==> config.mk <==
export PLATFORM = ihp-sg13g2
export DESIGN_NAME = sgray_counter_flat
export DESIGN_NICKNAME = d
export VERILOG_FILES = /design/src/rtl/sgray_counter_pkg.sv /design/src/rtl/sgray_counter_if.sv /design/src/rtl/sgray_to_bin_comb.sv /design/src/rtl/sgray_counter.sv /design/src/flat_wrapper.sv
export SDC_FILE = /design/constraint.sdc
export NUM_CORES = 1
export LEC_CHECK = 0
export ABC_AREA = 1
export ABC_CLOCK_PERIOD_IN_PS = 1800
export BUFFER_PORTS_ARGS = -buffer_cell sg13g2_buf_2
export CORE_AREA = 24 24 87 90
export CTS_CLUSTER_DIAMETER = 120
export DETAILED_ROUTE_END_ITERATION = 10
export DIE_AREA = 0 0 111 114
export GPL_ROUTABILITY_DRIVEN = 0
export GPL_TIMING_DRIVEN = 0
export PLACE_DENSITY = 0.72
export SYNTH_ARGS = -nofsm -noshare
export SYNTH_HDL_FRONTEND = slang
export SYNTH_HIERARCHICAL = 1
export SYNTH_SLANG_ARGS = --single-unit
==> constraint.sdc <==
create_clock -name CLK -period 1.8 [get_ports CLK]
set_input_delay 0.27 -clock CLK [delete_from_list [all_inputs] [get_ports CLK]]
set_output_delay 0.27 -clock CLK [all_outputs]
set_load 0.01 [all_outputs]
==> src/rtl/sgray_counter_pkg.sv <==
// Shared encodings and Gray/binary conversion helpers for the sgray counter family.
// Helpers work on a fixed-width word; callers zero-extend in and truncate out.
package sgray_pkg;

  localparam int MAX_LEN = 64;
  typedef logic [MAX_LEN-1:0] word_t;

  // Overflow behaviour encodings.
  localparam int WRAP = 0;
  localparam int SAT  = 1;

  // Load value encodings.
  localparam int LOAD_BIN  = 0;
  localparam int LOAD_GRAY = 1;

  function automatic word_t bin2gray(input word_t b);
    return b ^ (b >> 1);
  endfunction

  // Zero upper bits leave the running XOR untouched, so any LEN <= MAX_LEN works.
  function automatic word_t gray2bin(input word_t g);
    word_t b;
    b[MAX_LEN-1] = g[MAX_LEN-1];
    for (int i = MAX_LEN - 2; i >= 0; i--) begin
      b[i] = b[i+1] ^ g[i];
    end
    return b;
  endfunction

endpackage

==> src/rtl/sgray_counter_if.sv <==
// Control and status bundle for sgray_counter; the counter takes the slave side.
interface sgray_counter_if #(
  parameter int LEN = 8
);
  logic           clr;
  logic           load;
  logic [LEN-1:0] load_val;
  logic           en;
  logic           up;
  logic [LEN-1:0] bin;
  logic [LEN-1:0] gray;
  logic           ovf;

  modport master (
    output clr, load, load_val, en, up,
    input  bin, gray, ovf
  );

  modport slave (
    input  clr, load, load_val, en, up,
    output bin, gray, ovf
  );
endinterface

==> src/rtl/sgray_to_bin_comb.sv <==
// Purely combinational Gray-to-binary decoder; bit i is the XOR of gray[LEN-1:i].
module sgray_to_bin_comb #(
  parameter int LEN = 8
) (
  input  logic [LEN-1:0] gray,
  output logic [LEN-1:0] bin
);

  // Each bit is an independent reduction, which keeps the netlist free of
  // a combinational chain through bin itself.
  for (genvar i = 0; i < LEN; i++) begin : g_bit
    assign bin[i] = ^gray[LEN-1:i];
  end

endmodule

==> src/rtl/sgray_counter.sv <==
// Up/down counter with separately registered binary and Gray outputs,
// synchronous clear/load, wrap or saturate mode and a one-cycle overflow flag.
module sgray_counter #(
  parameter int             LEN       = 8,
  parameter int             SATURATE  = 0,
  parameter int             LOAD_GRAY = 0,
  parameter logic [LEN-1:0] RST_VAL   = '0
) (
  input logic             CLK,
  input logic             RST,
  sgray_counter_if.slave  bus
);
  import sgray_pkg::*;

  localparam logic [LEN-1:0] MAX_VAL  = '1;
  localparam logic [LEN-1:0] RST_GRAY = RST_VAL ^ (RST_VAL >> 1);
  localparam bit             SAT_MODE = (SATURATE == sgray_pkg::SAT);
  localparam bit             GRAY_LD  = (LOAD_GRAY == sgray_pkg::LOAD_GRAY);

  logic [LEN-1:0] bin_q;
  logic [LEN-1:0] gray_q;
  logic           ovf_q;

  logic [LEN-1:0] load_dec;
  logic [LEN-1:0] load_bin;
  logic [LEN-1:0] next_bin;
  logic [LEN-1:0] next_gray;
  logic           next_ovf;

  sgray_to_bin_comb #(
    .LEN (LEN)
  ) u_load_dec (
    .gray (bus.load_val),
    .bin  (load_dec)
  );

  assign load_bin = GRAY_LD ? load_dec : bus.load_val;

  // Priority: clr > load > en > hold.
  always_comb begin
    // NOTE: every output gets a default first so no path leaves it unassigned,
    // which is what keeps this block from inferring latches.
    next_bin = bin_q;
    next_ovf = 1'b0;
    if (bus.clr) begin
      next_bin = RST_VAL;
    end else if (bus.load) begin
      next_bin = load_bin;
    end else if (bus.en) begin
      if (bus.up) begin
        if (bin_q == MAX_VAL) begin
          next_ovf = 1'b1;
          next_bin = SAT_MODE ? bin_q : '0;
        end else begin
          next_bin = bin_q + LEN'(1);
        end
      end else begin
        if (bin_q == '0) begin
          next_ovf = 1'b1;
          next_bin = SAT_MODE ? '0 : MAX_VAL;
        end else begin
          next_bin = bin_q - LEN'(1);
        end
      end
    end
  end

  // Gray is encoded from the next value, not from bin_q, so the Gray register
  // is loaded in the same edge and toggles one bit per count step.
  assign next_gray = LEN'(bin2gray(word_t'(next_bin)));

  always_ff @(posedge CLK or posedge RST) begin
    // NOTE: state registers use non-blocking assignments so every register
    // samples the pre-edge values regardless of statement order.
    if (RST) begin
      bin_q  <= RST_VAL;
      gray_q <= RST_GRAY;
      ovf_q  <= 1'b0;
    end else begin
      bin_q  <= next_bin;
      gray_q <= next_gray;
      ovf_q  <= next_ovf;
    end
  end

  assign bus.bin  = bin_q;
  assign bus.gray = gray_q;
  assign bus.ovf  = ovf_q;

endmodule

==> src/flat_wrapper.sv <==
// flat-port wrapper written by rule: the top's interface ports become plain ports
module sgray_counter_flat import sgray_pkg::*;
#(
  parameter int             LEN       = 8,
  parameter int             SATURATE  = 0,
  parameter int             LOAD_GRAY = 0,
  parameter logic [LEN-1:0] RST_VAL   = '0
)
  (CLK, RST, bus_clr, bus_load, bus_load_val, bus_en, bus_up, bus_bin, bus_gray, bus_ovf);
  sgray_counter_if #(.LEN(LEN)) bus_i ();
  input logic CLK;
  input logic RST;
  input wire logic [$bits(bus_i.clr)-1:0] bus_clr;
  input wire logic [$bits(bus_i.load)-1:0] bus_load;
  input wire logic [$bits(bus_i.load_val)-1:0] bus_load_val;
  input wire logic [$bits(bus_i.en)-1:0] bus_en;
  input wire logic [$bits(bus_i.up)-1:0] bus_up;
  output wire logic [$bits(bus_i.bin)-1:0] bus_bin;
  output wire logic [$bits(bus_i.gray)-1:0] bus_gray;
  output wire logic [$bits(bus_i.ovf)-1:0] bus_ovf;
  assign bus_i.clr = bus_clr;
  assign bus_i.load = bus_load;
  assign bus_i.load_val = bus_load_val;
  assign bus_i.en = bus_en;
  assign bus_i.up = bus_up;
  assign bus_bin = bus_i.bin;
  assign bus_gray = bus_i.gray;
  assign bus_ovf = bus_i.ovf;
  sgray_counter #(.LEN(LEN), .SATURATE(SATURATE), .LOAD_GRAY(LOAD_GRAY), .RST_VAL(RST_VAL)) u_core (.CLK(CLK), .RST(RST), .bus(bus_i));
endmodule
Word level (Yosys, flattened, before mapping)
Cells that the tools add are included.
{"block": "op_classes", "bitwise": 1, "n_reduce_logical": 1, "addsub": 2, "eq_ne": 1, "mux": 12}
{"operator": "two-way mux 8 bit", "count": 6}
{"operator": "adder 8 x 1 -> 8 bit (second input constant)", "count": 1}
{"operator": "equality test 8 bit (second input constant)", "count": 1}
{"operator": "logical NOT 8 bit", "count": 1}
{"operator": "subtractor 8 x 1 -> 8 bit (second input constant)", "count": 1}
{"operator": "XOR 8 x 7 -> 8 bit", "count": 1}
{"operator": "two-way mux 1 bit", "count": 6}
{"block": "word_totals", "out_inout_bits": 17, "register_bits": 17, "elab_cells": 20, "inputBits": 14}

Depth between registers and ports, before layout
Gate-level depths: netlist (run 1).
{"block": "logic_depth", "word_depth": 7, "depth_mapped": 12, "ltp_nobuf": 12}

Worst setup path after synthesis (run 1)
No wires, ideal clock.
{"block": "synth_path", "path_type": "input -> register", "startpoint": "in bus_up", "endpoint": "reg u_core.gray_q[3] (netlist: u_core/bus.gray[3])", "arrival_ps": 909, "cell_stages": 10, "setup_ps": 124, "required_time_ps": 1676, "setup_slack_ps": 767, "n_path_buf": 1, "path_cell_list": "buf_16 nor2_2 inv_2 nor2_2 nand2_2 a21oi_2 a21oi_1 o21ai_1 nand2_2 xor2_1"}
{"block": "synth_between", "elab_chain_cells": 5}
{"element": "start, declared", "line_no": "flat_wrapper.sv:17", "rtl": "input wire logic [$bits(bus_i.up)-1:0] bus_up;"}
{"element": "two-way mux 8 bit", "line_no": "sgray_counter.sv:50", "rtl": "if (bus.up) begin"}
{"element": "two-way mux 8 bit", "line_no": "sgray_counter.sv:49", "rtl": "end else if (bus.en) begin"}
{"element": "two-way mux 8 bit", "line_no": "sgray_counter.sv:47", "rtl": "end else if (bus.load) begin"}
{"element": "two-way mux 8 bit", "line_no": "sgray_counter.sv:45", "rtl": "if (bus.clr) begin"}
{"element": "XOR 8 x 7 -> 8 bit", "line_no": "sgray_counter_pkg.sv:17", "rtl": "return b ^ (b >> 1);"}
{"element": "via u_core.next_gray[3]", "line_no": "sgray_counter.sv:27", "rtl": "logic [LEN-1:0] next_gray;"}
{"element": "end signal, assigned", "line_no": "sgray_counter.sv:81", "rtl": "gray_q <= next_gray;"}
{"element": "end, declared", "line_no": "sgray_counter.sv:21", "rtl": "logic [LEN-1:0] gray_q;"}
The timed path passes the listed nets, and every way through them passes these cells.

Final worst setup path (run 1)
{"block": "layout_path", "startpoint": "reg u_core.bin_q[0] (netlist: u_core/bus.bin[0])", "endpoint": "reg u_core.gray_q[6] (netlist: u_core/bus.gray[6])"}
{"block": "layout_between", "elab_chain_cells": 7, "elab_cells_between_ends": 11, "classes_between": "add/sub (2); eq/ne (1); mux (6); bitwise (1); reduce/logical (1)"}
{"element": "start, declared", "line_no": "sgray_counter.sv:20", "rtl": "logic [LEN-1:0] bin_q;"}
{"element": "start signal, assigned", "line_no": "sgray_counter.sv:80", "rtl": "bin_q <= next_bin;"}
{"element": "subtractor 8 x 1 -> 8 bit (tied with other cells)", "line_no": "sgray_counter.sv:62", "rtl": "next_bin = bin_q - LEN'(1);"}
{"element": "two-way mux 8 bit, on equally long branches", "line_no": "sgray_counter.sv:58, sgray_counter.sv:51"}
{"element": "two-way mux 8 bit *", "line_no": "sgray_counter.sv:50"}
{"element": "two-way mux 8 bit *", "line_no": "sgray_counter.sv:49"}
{"element": "two-way mux 8 bit *", "line_no": "sgray_counter.sv:47"}
{"element": "two-way mux 8 bit *", "line_no": "sgray_counter.sv:45"}
{"element": "XOR 8 x 7 -> 8 bit *", "line_no": "sgray_counter_pkg.sv:17"}
{"element": "via u_core.next_gray[6]", "line_no": "sgray_counter.sv:27"}
The timed path passes the listed nets; every way through them passes the cells marked *.

==> impl_results.md, run 1 <==
- Synthesized area per cell: 14.6 µm²
- Initial antenna violation count: 0
- Post-route DRC: 0
- Clock Pin Slew Worst Setup and Hold Paths: 0.05 ns
- # H-tree levels: 2
- Worst clock skew: 0.00657 ns
- Total leakage power: 116 nW
- Area of the die: 0.0127 mm²
- Net Count, Synth: 138
- Overall routed net length: 3.71 mm
- Top post-synthesis cells by area: sg13g2_dfrbpq_1 43%, sg13g2_nand2_2 10%, sg13g2_a21oi_1 6.5%, sg13g2_inv_1 6.3%, sg13g2_xnor2_1 5.6%
- Pins over their fanout limit: 0
- Worst-skew pair later-pin latency: 0.19 ns
- Max Fclk: 863 MHz
- Prevailing post-synth register cell: sg13g2_dfrbpq_1
- Max rail drop VDD: 3.65 mV
- Worst-case headroom to the max-slew limit: 90.4%
- Type of the worst min-delay path: input pin to flip-flop
- Final instance area: 0.00213 mm²
- Cells resized by post-CTS repair: 0
- Maximum count of clock buffers along a single path: 2
- Metal4 routed wirelength: 98 µm
- Iteration-0 DRC Markers: 66
- Transition at the pin with the smallest max-transition slack: 0.241 ns
- Maximum capacitance violations: 0
- Die boundary width: 111 µm
- P per Cell Area: 384 mW/mm²
- Crit path required time: 1.87 ns
- Detailed-route via count: 898
- Sum of negative setup slack: 0 ns
- TritonCTS clock tree: built
- Unrepaired setup endpoints after global routing: no
- All-Layer GR Usage: 4.49%
- Vias in the first global route: 909
- Sum of Metal3 wire segment lengths after detailed routing: 1.46 mm
- Part of the cycle the worst path needs: 64.4%
- Via density per instance: 5.61
- Number of unique standard cell types used by synthesis: 20
- Fin worst setup slack: 0.641 ns
- Starting density of the core: 47.7%
- Die extent in y: 114 µm
- Post-synthesis cell type with the largest combined area: sg13g2_dfrbpq_1
- Fin nets: 176
- FILL cells: 221
- Wire length of the first global-routing pass: 5.88 mm
- Final Setup Violations: 0
- Share of cells above drive strength 1: 40.0%
- Worst endpoint data arrival time: 1.23 ns
- Nature of the critical path endpoint: flip-flop
- Sequential cell area fraction in the yosys report: 43.2%
- Total area of sequential cells: 784 µm²
- Largest net degree at the start of global routing: 9
- Cell at the root of the clock tree: sg13g2_buf_2
- Area of the mapped netlist: 0.00181 mm²
- Floorplan row count: 16
- Number of antenna cells inserted: 0
- Status: finished clean
- Min-Delay Path Depth: 3
- Area growth from synthesis to layout: 17.7%
- Well Taps: 0
- Share of the core filled with cells: 56.1%
- Core Footprint: 0.00380 mm²
- Number of cells traversed by the worst register-to-register path: 10
- First drt pass iteration count: 4
- Flip-flop and latch count after synthesis: 16
- HPWL after detailed placement: 3.04 mm
- Post-Synthesis Cells: 124
- Synth top area share: 43.2%
- Remaining global-route overflow: 0
- Number of antenna-violating nets in the routed design: 0
- Startpoint type of the worst setup path: flip-flop
- Total area of multi-input combinational cells: 795 µm²
- # IOs: 31
- Final-report max-slew violation count: 0
- Most frequent cell after synthesis: sg13g2_inv_1
- Pre-CTS setup slack: 0.576 ns
- Final hold viol count: 0
- Post-CTS Hold Buffers: 0
- Post-CTS setup-driven buffer insertion count: 0
- Total number of clock tree sinks: 16
- Cts bufs inserted: 5
- Worst-path fanout max: 6
- Count of buffers from port buffering: 28
- Cell types with the highest counts after synthesis: 21 x sg13g2_inv_1, 17 x sg13g2_nand2_2, 16 x sg13g2_dfrbpq_1
- Instance area after placement: 0.00209 mm²
- Shortest clock period the worst path allows after layout: 1.16 ns
- Type of the setup path with the least slack: flip-flop to flip-flop
- Synth Warn #: 4
- Wire length on Metal2: 2.15 mm
- Post-detailed-route wirelength per cell: 23.2 µm
## flip-flops by register name, summed over array words and instances (netlist names)
register and cells:
u_core/bus.ovf 1, u_core/bus.bin 8, u_core/bus.gray 7
## cells in the final DEF (no fill, tap or decap), types with 2 or more instances in the layout
| cell | count |
|---|---|
| sg13g2_buf_2 | 33 |
| sg13g2_inv_1 | 21 |
| sg13g2_nand2_2 | 17 |
| sg13g2_dfrbpq_1 | 16 |
| sg13g2_a21oi_1 | 13 |
| sg13g2_nand3_1 | 10 |
| sg13g2_nand2_1 | 8 |
| sg13g2_o21ai_1 | 7 |
| sg13g2_xnor2_1 | 7 |
| sg13g2_nor2_2 | 5 |
| sg13g2_nor2_1 | 5 |
| sg13g2_buf_1 | 4 |
| sg13g2_inv_2 | 3 |
| sg13g2_inv_4 | 2 |
| sg13g2_a21oi_2 | 2 |
| sg13g2_nand4_1 | 2 |
## worst paths after layout
check,from,to,slack (ns)
setup reg to reg,u_core/bus.bin[0]$_DFF_PP0_,u_core/bus.gray[6]$_DFF_PP0_,0.64
min in group asynchronous,RST,u_core/bus.bin[4]$_DFF_PP0_,0.56
hold / removal,bus_up,u_core/bus.ovf$_DFF_PP0_,0.28
setup / recovery,u_core/bus.bin[0]$_DFF_PP0_,u_core/bus.gray[6]$_DFF_PP0_,0.64
max in group asynchronous,RST,u_core/bus.gray[3]$_DFF_PP0_,1.21
hold reg to reg,u_core/bus.bin[7]$_DFF_PP0_,u_core/bus.ovf$_DFF_PP0_,0.42
## through the flow
stage	cells	hold slack, ns	total power (W)
2_1_floorplan	124	0.401	0.000630
3_3_place_gp	152	0.395	0.000684
3_5_place_dp	155	0.408	0.000692
4_1_cts	160	0.275	0.000826
5_1_grt	160	0.254	0.000862
6_report	160	0.275	0.000820
## cell families after synthesis
logic type                share of synthesized area, %
xor gates and xnor gates                          6.41
AOI/OAI and AO/OA                                 11.6
buffers and inverters                             12.9
and+or+nand+nor                                   25.8
DFF                                               43.2
## power by group
part / internal [W] / switching [W]
clock network: 0.0000550 / 0.0000822
logic: 0.0000648 / 0.0000817
registers: 0.000521 / 0.0000148
total: 0.000641 / 0.000179
## critical path: stages, from the launching register on
cell,delay (ns)
sg13g2_dfrbpq_1,0.28
sg13g2_nand2_2,0.07
sg13g2_inv_1,0.05
sg13g2_nand3_1,0.12
sg13g2_nand2_2,0.07
sg13g2_nand3_1,0.11
sg13g2_nand2_1,0.05
sg13g2_nand3_1,0.13
sg13g2_nand2_2,0.07
sg13g2_nand2_2,0.05
sg13g2_nand2_2,0.04
## per-layer routing
layer,GRT usage (%),share of wire (%)
Metal2,12.6,58
Metal3,6.19,39
Metal4,0.0771,2.6
Metal5,0,0
## cell type report
cell class	instances	area share [%]
repair buffers	31	12.9
plain buffers	3	3.57
flip-flops and latches	16	36.7
clock buffers	5	2.13
inverters	26	7.40
multi-input cells	79	37.2
No activity file was read; power rests on OpenSTA's default activity.
==> run 2, diff against run 1 <==
--- a/config.mk
+++ b/config.mk
@@ -6,15 +6,15 @@
 export NUM_CORES = 1
 export LEC_CHECK = 0
 export ABC_AREA = 1
-export ABC_CLOCK_PERIOD_IN_PS = 1800
+export ABC_CLOCK_PERIOD_IN_PS = 1000
 export BUFFER_PORTS_ARGS = -buffer_cell sg13g2_buf_2
-export CORE_AREA = 24 24 87 90
+export CORE_MARGIN = 24
+export CORE_UTILIZATION = 47
 export CTS_CLUSTER_DIAMETER = 120
 export DETAILED_ROUTE_END_ITERATION = 10
-export DIE_AREA = 0 0 111 114
 export GPL_ROUTABILITY_DRIVEN = 0
 export GPL_TIMING_DRIVEN = 0
-export PLACE_DENSITY = 0.72
+export PLACE_DENSITY = 0.76
 export SYNTH_ARGS = -nofsm -noshare
 export SYNTH_HDL_FRONTEND = slang
 export SYNTH_HIERARCHICAL = 1
==> constraint.sdc (replaced) <==
create_clock -name CLK -period 1 [get_ports CLK]
set_input_delay 0.15 -clock CLK [delete_from_list [all_inputs] [get_ports CLK]]
set_output_delay 0.15 -clock CLK [all_outputs]
set_load 0.01 [all_outputs]
==> run 2 against run 1 <==
Effect of this change:
- the run now ends with setup timing unresolved
- first-iteration DRC count down 15%
- hold slack lost 0.11 ns
- final cell count rose by 11%
- die area is 4.2% lower
- critical path depth is 1 higher
- total power is 87% higher
- sequential cell count did not move
- count of clock-buffer cells in the layout is 3 higher
- wire length is 2.6% higher
- largest power group unchanged
- highest routed layer unchanged
==> impl_results.md, run 2 (synthesized netlist as in run 1, its figures left out) <==
- Status: complete, but fails checks
- Failing checks: setup timing
- Number of antenna-violating nets in the routed design: 0
- Overall routed net length: 3.81 mm
- Worst-case headroom to the max-slew limit: 90.6%
- Worst-skew pair later-pin latency: 0.19 ns
- Number of antenna cells inserted: 0
- FILL cells: 191
- Fin nets: 191
- Worst-path fanout max: 5
- Cell at the root of the clock tree: sg13g2_buf_2
- Post-route DRC: 0
- All-Layer GR Usage: 4.55%
- Part of the cycle the worst path needs: 107%
- Floorplan row count: 15
- Die boundary width: 110 µm
- Worst clock skew: 0.00653 ns
- Wire length on Metal2: 2.17 mm
- Instance area after placement: 0.00209 mm²
- Max reg flops: 8
- Most common cell after layout, fill and taps aside: sg13g2_buf_2
- Area of the die: 0.0121 mm²
- Final Setup Violations: 5
- Transition at the pin with the smallest max-transition slack: 0.235 ns
- Maximum capacitance violations: 0
- Cts bufs inserted: 5
- Metal4 routed wirelength: 81 µm
- Fin worst setup slack: -0.0702 ns
- Total number of clock tree sinks: 16
- Clock Pin Slew Worst Setup and Hold Paths: 0.05 ns
- HPWL after detailed placement: 2.90 mm
- TritonCTS clock tree: built
- Max rail drop VDD: 5.87 mV
- Sum of Metal3 wire segment lengths after detailed routing: 1.56 mm
- Iteration-0 DRC Markers: 56
- Initial antenna violation count: 0
- Final hold viol count: 0
- Count of buffers from port buffering: 28
- Die extent in y: 110 µm
- Post-detailed-route wirelength per cell: 21.4 µm
- Delay of the slowest critical-path stage: 0.22 ns
- Nature of the critical path endpoint: flip-flop
- Max Fclk: 934 MHz
- Final-report max-slew violation count: 0
- Largest net degree at the start of global routing: 9
- Vias in the first global route: 929
- Share of the core filled with cells: 65.0%
- Sum of negative setup slack: -0.236 ns
- Share of cells above drive strength 1: 39.9%
- Area growth from synthesis to layout: 25.8%
- Starting density of the core: 51.6%
- Buf/Inv on CP: 1
- # H-tree levels: 2
- Detailed-route via count: 932
- Type of the worst min-delay path: input pin to flip-flop
- Well Taps: 0
- Final instance area: 0.00228 mm²
- Worst endpoint data arrival time: 1.15 ns
- Total leakage power: 89.9 nW
- Cells traversed along the worst timing path: inv_4 > nand2_2 > nor2_2 > nand3_1 > nand2_2 > nand3_1 > nand2_1 > nand3_1 > nand2_2 > nand2_2 > nand2_2
- Crit-path leading delay family: simple AND/OR/NAND/NOR gates
- Post-CTS Hold Buffers: 0
- Core Footprint: 0.00351 mm²
- Cell at the slowest stage of the critical path: sg13g2_dfrbpq_2
- # IOs: 31
- Maximum count of clock buffers along a single path: 2
- Highest-count cells in the layout ignoring fill and taps: 33 x sg13g2_buf_2, 22 x sg13g2_buf_1, 20 x sg13g2_inv_1
- Crit path required time: 1.08 ns
- Critical path's most frequent cell: sg13g2_nand2_2
- Type of the setup path with the least slack: flip-flop to flip-flop
- Wire length of the first global-routing pass: 5.85 mm
- Startpoint type of the worst setup path: flip-flop
- Pins over their fanout limit: 0
- P per Cell Area: 672 mW/mm²
- First drt pass iteration count: 4
- Remaining global-route overflow: 0
- Shortest clock period the worst path allows after layout: 1.07 ns
- Via density per instance: 5.24
- Unrepaired setup endpoints after global routing: yes
==> run 2: path summary, 6_finish.rpt <==
check	start	endpoint	cells after the start	slack (ns)
worst max-delay path	u_core/bus.bin[1]$_DFF_PP0_	u_core/bus.gray[6]$_DFF_PP0_	11	-0.07
worst min-delay path	bus_up	u_core/bus.ovf$_DFF_PP0_	3	0.16
worst max register to register	u_core/bus.bin[1]$_DFF_PP0_	u_core/bus.gray[6]$_DFF_PP0_	11	-0.07
worst min register to register	u_core/bus.bin[7]$_DFF_PP0_	u_core/bus.ovf$_DFF_PP0_	3	0.45
max in group asynchronous	RST	u_core/bus.gray[2]$_DFF_PP0_	4	0.25
min in group asynchronous	RST	u_core/bus.ovf$_DFF_PP0_	2	0.17
==> run 2: timing repair <==
| action | CTS | global route |
|---|---|---|
| gates resized for setup | 4 | 2 |
| pin swaps | 9 | 5 |
| setup buffers | 14 | 5 |
| setup endpoints to repair | 5 | 12 |
==> run 2: metal layers <==
layer	GRT usage, %	up-vias	share of wire (%)
Metal1	-	506	-
Metal2	12.0	406	57
Metal3	6.83	20	41
Metal4	0	0	2.1
Metal5	0	-	0
==> run 2: area by class of cell <==
type                       count  area [µm²]  area share (%)
buffer                         3        76.2            3.34
clock buffer                   8        67.1            2.94
inverter                      26         160            7.00
multi-input combinational     79         800            35.1
sequential                    16         793            34.8
timing repair buffer          46         385            16.9
==> run 2: stage by stage <==
step	power [W]	worst slack [ns]	cells	hold WS [ns]
6_report	0.00153	-0.0702	178	0.161
5_1_grt	0.00162	-0.148	178	0.113
4_1_cts	0.00154	-0.0461	177	0.142
3_5_place_dp	0.00124	-0.0991	155	0.361
3_3_place_gp	0.00123	-0.0537	152	0.357
2_1_floorplan	0.00114	0.00272	124	0.282
==> run 2: power by group <==
group	internal, W	total (W)	switching, W
registers	0.000944	0.000967	0.0000231
clock network	0.000132	0.000280	0.000147
logic	0.000129	0.000287	0.000158
total	0.00120	0.00153	0.000328
==> run 2: tightest hold or removal path, delay by kind of cell <==
kind / cells / cell delay, ns
AO/OA/AOI/OAI: 1 / 0.05
AND/OR/NAND/NOR: 1 / 0.07
buffers and inverters: 1 / 0.06
==> run 3, diff against run 2 <==
--- a/config.mk
+++ b/config.mk
@@ -8,13 +8,13 @@
 export ABC_AREA = 1
 export ABC_CLOCK_PERIOD_IN_PS = 1000
 export BUFFER_PORTS_ARGS = -buffer_cell sg13g2_buf_2
+export CORE_ASPECT_RATIO = 1.2
 export CORE_MARGIN = 24
-export CORE_UTILIZATION = 47
+export CORE_UTILIZATION = 30
 export CTS_CLUSTER_DIAMETER = 120
 export DETAILED_ROUTE_END_ITERATION = 10
 export GPL_ROUTABILITY_DRIVEN = 0
 export GPL_TIMING_DRIVEN = 0
-export PLACE_DENSITY = 0.76
 export SYNTH_ARGS = -nofsm -noshare
 export SYNTH_HDL_FRONTEND = slang
 export SYNTH_HIERARCHICAL = 1
==> run 3 against run 2 <==
Effect of this change:
- the run still ends with setup timing unresolved
- clock skew fell by 0.00098 ns
- core utilization fell by 23 points
- die area rose by 31%
- highest routed layer unchanged
- sequential cell count did not move
- sequential power barely moved
- global-route usage fell by 0.89 points
- largest cell class unchanged
- clock power rose by 35%
==> impl_results.md, run 3 (synthesized netlist as in run 1, its figures left out) <==
- Die boundary width: 119 µm
- # H-tree levels: 2
- Cts bufs inserted: 5
- Crit path required time: 1.08 ns
- Worst-case headroom to the max-slew limit: 90.3%
- Starting density of the core: 32.4%
- Die extent in y: 133 µm
- Worst-skew pair later-pin latency: 0.19 ns
- Max reg flops: 8
- Worst-path fanout max: 6
- Total number of clock tree sinks: 16
- Nature of the critical path endpoint: flip-flop
- Worst clock skew: 0.00555 ns
- Max rail drop VDD: 9.84 mV
- Post-detailed-route wirelength per cell: 21.9 µm
- Largest net degree at the start of global routing: 9
- Maximum count of clock buffers along a single path: 2
- Pins over their fanout limit: 0
- Transition at the pin with the smallest max-transition slack: 0.243 ns
- Status: complete, but fails checks
- Share of cells above drive strength 1: 43.4%
- Shortest clock period the worst path allows after layout: 1.08 ns
- End of the worst register-to-register path: u_core/bus.gray[6]$_DFF_PP0_
- Number of placed cells counting well taps: 155
- FILL cells: 362
- Wire length of the first global-routing pass: 6.06 mm
- Cell at the root of the clock tree: sg13g2_buf_4
- Maximum capacitance violations: 0
- Min-Delay Path Depth: 3
- Floorplan row count: 21
- Switching pwr: 0.000345 W
- Area of the die: 0.0158 mm²
- Final Total Pwr: 0.00164 W
- First drt pass iteration count: 4
- Instance area after placement: 0.00209 mm²
- Highest-count cells in the layout ignoring fill and taps: 30 x sg13g2_buf_2, 24 x sg13g2_buf_1, 19 x sg13g2_nand2_2
- Fin worst setup slack: -0.0751 ns
- Internal power of the cells: 0.00130 W
- Relative contribution of sequential cells to total power: 59.0%
- Max Fclk: 930 MHz
- Final instance area: 0.00236 mm²
- Area growth from synthesis to layout: 30.2%
- Final Setup Violations: 9
- Number of antenna cells inserted: 0
- TritonCTS clock tree: built
- Most common cell after layout, fill and taps aside: sg13g2_buf_2
- Part of the cycle the worst path needs: 108%
- Portion of total power attributed to combinational logic: 17.9%
- Count of buffers from port buffering: 28
- Total leakage power: 214 nW
- Type of the setup path with the least slack: flip-flop to flip-flop
- Clock Pin Slew Worst Setup and Hold Paths: 0.04 ns
- Final-report max-slew violation count: 0
- P per Cell Area: 695 mW/mm²
- Pre-CTS setup slack: -0.103 ns
- Detailed-route via count: 956
- Number of cells traversed by the worst register-to-register path: 11
- Remaining global-route overflow: 0
- # IOs: 31
- Worst endpoint data arrival time: 1.15 ns
- Iteration-0 DRC Markers: 50
- Vias in the first global route: 911
- Net switching share of the total power: 21.0%
- Failing checks: setup timing
- Final hold viol count: 0
- Sum of negative setup slack: -0.385 ns
- Number of standard cells in the final layout excluding fillers: 182
- Overall routed net length: 3.98 mm
- Fin nets: 195
- Beginning of the worst register-to-register path: u_core/bus.bin[0]$_DFF_PP0_
- Core Footprint: 0.00560 mm²
- Type of the worst min-delay path: input pin to flip-flop
- Well Taps: 0
- Unrepaired setup endpoints after global routing: yes
- Post-CTS Hold Buffers: 0
- Clock group share of total power: 23.1%
- Slack of the worst reg-to-reg path: -0.08 ns
- All-Layer GR Usage: 3.66%
- Capture endpoint of the worst hold path: u_core/bus.ovf$_DFF_PP0_
- Number of antenna-violating nets in the routed design: 0
- Startpoint type of the worst setup path: flip-flop
- Worst setup path startpoint: u_core/bus.bin[0]$_DFF_PP0_
- Min-Delay Startpoint: bus_up
- HPWL after detailed placement: 3.10 mm
- Via density per instance: 5.25
- Initial antenna violation count: 0
- Post-route DRC: 0
[run 3: worst max path at each step]
stage                                               to  depth (start not counted)
after floorplan           u_core/bus.gray[6]$_DFF_PP0_                         10
after global placement    u_core/bus.gray[6]$_DFF_PP0_                         10
after detailed placement  u_core/bus.gray[6]$_DFF_PP0_                         10
after CTS                 u_core/bus.gray[6]$_DFF_PP0_                         11
after global routing      u_core/bus.gray[6]$_DFF_PP0_                         12
final                     u_core/bus.gray[6]$_DFF_PP0_                         11
[run 3: stage by stage]
step           util, %  hold slack (ns)
3_3_place_gp      36.9            0.358
4_1_cts           41.1            0.153
2_1_floorplan        -            0.282
5_1_grt           42.1            0.153
3_5_place_dp      37.3            0.357
6_report          42.1            0.163
[run 3: what timing repair did]
action,4_1_cts,5_1_grt
gates resized for setup,5,9
pin swaps,9,7
setup endpoints to repair,5,12
setup buffers,15,6
[run 3: layout make-up]
cell class | instances | area (µm²) | share of cell area (%)
Inverter | 26 | 163 | 6.92
Timing Repair Buffer | 50 | 417 | 17.7
Sequential cell | 16 | 793 | 33.6
Multi-Input combinational cell | 79 | 816 | 34.6
Clock buffer | 8 | 94.3 | 4.00
Buffer | 3 | 76.2 | 3.23
[run 3: power groups by stage]
stage	registers, W	clock network [W]	logic [W]
3_5_place_dp	0.000978	0	0.000267
6_report	0.000969	0.000379	0.000294
2_1_floorplan	0.000990	0	0.000146
4_1_cts	0.000970	0.000385	0.000286
5_1_grt	0.000973	0.000419	0.000328
3_3_place_gp	0.000977	0	0.000258
[run 3: per-layer routing]
layer	track usage [%]	wire, µm	vias up
Metal4	0.148	155	0
Metal5	0	0	-
Metal2	10.9	2420	405
Metal3	4.44	1410	33
Metal1	-	-	518
[run 3: critical path: stages, from the launching register on]
cell,delay (ns)
sg13g2_dfrbpq_2,0.22
sg13g2_inv_2,0.04
sg13g2_nand2_2,0.04
sg13g2_nor2_2,0.06
sg13g2_nand3_1,0.10
sg13g2_nand2_2,0.07
sg13g2_nand3_1,0.10
sg13g2_nand2_1,0.06
sg13g2_nand3_1,0.13
sg13g2_nand2_2,0.07
sg13g2_nand2_2,0.05
sg13g2_nand2_2,0.03
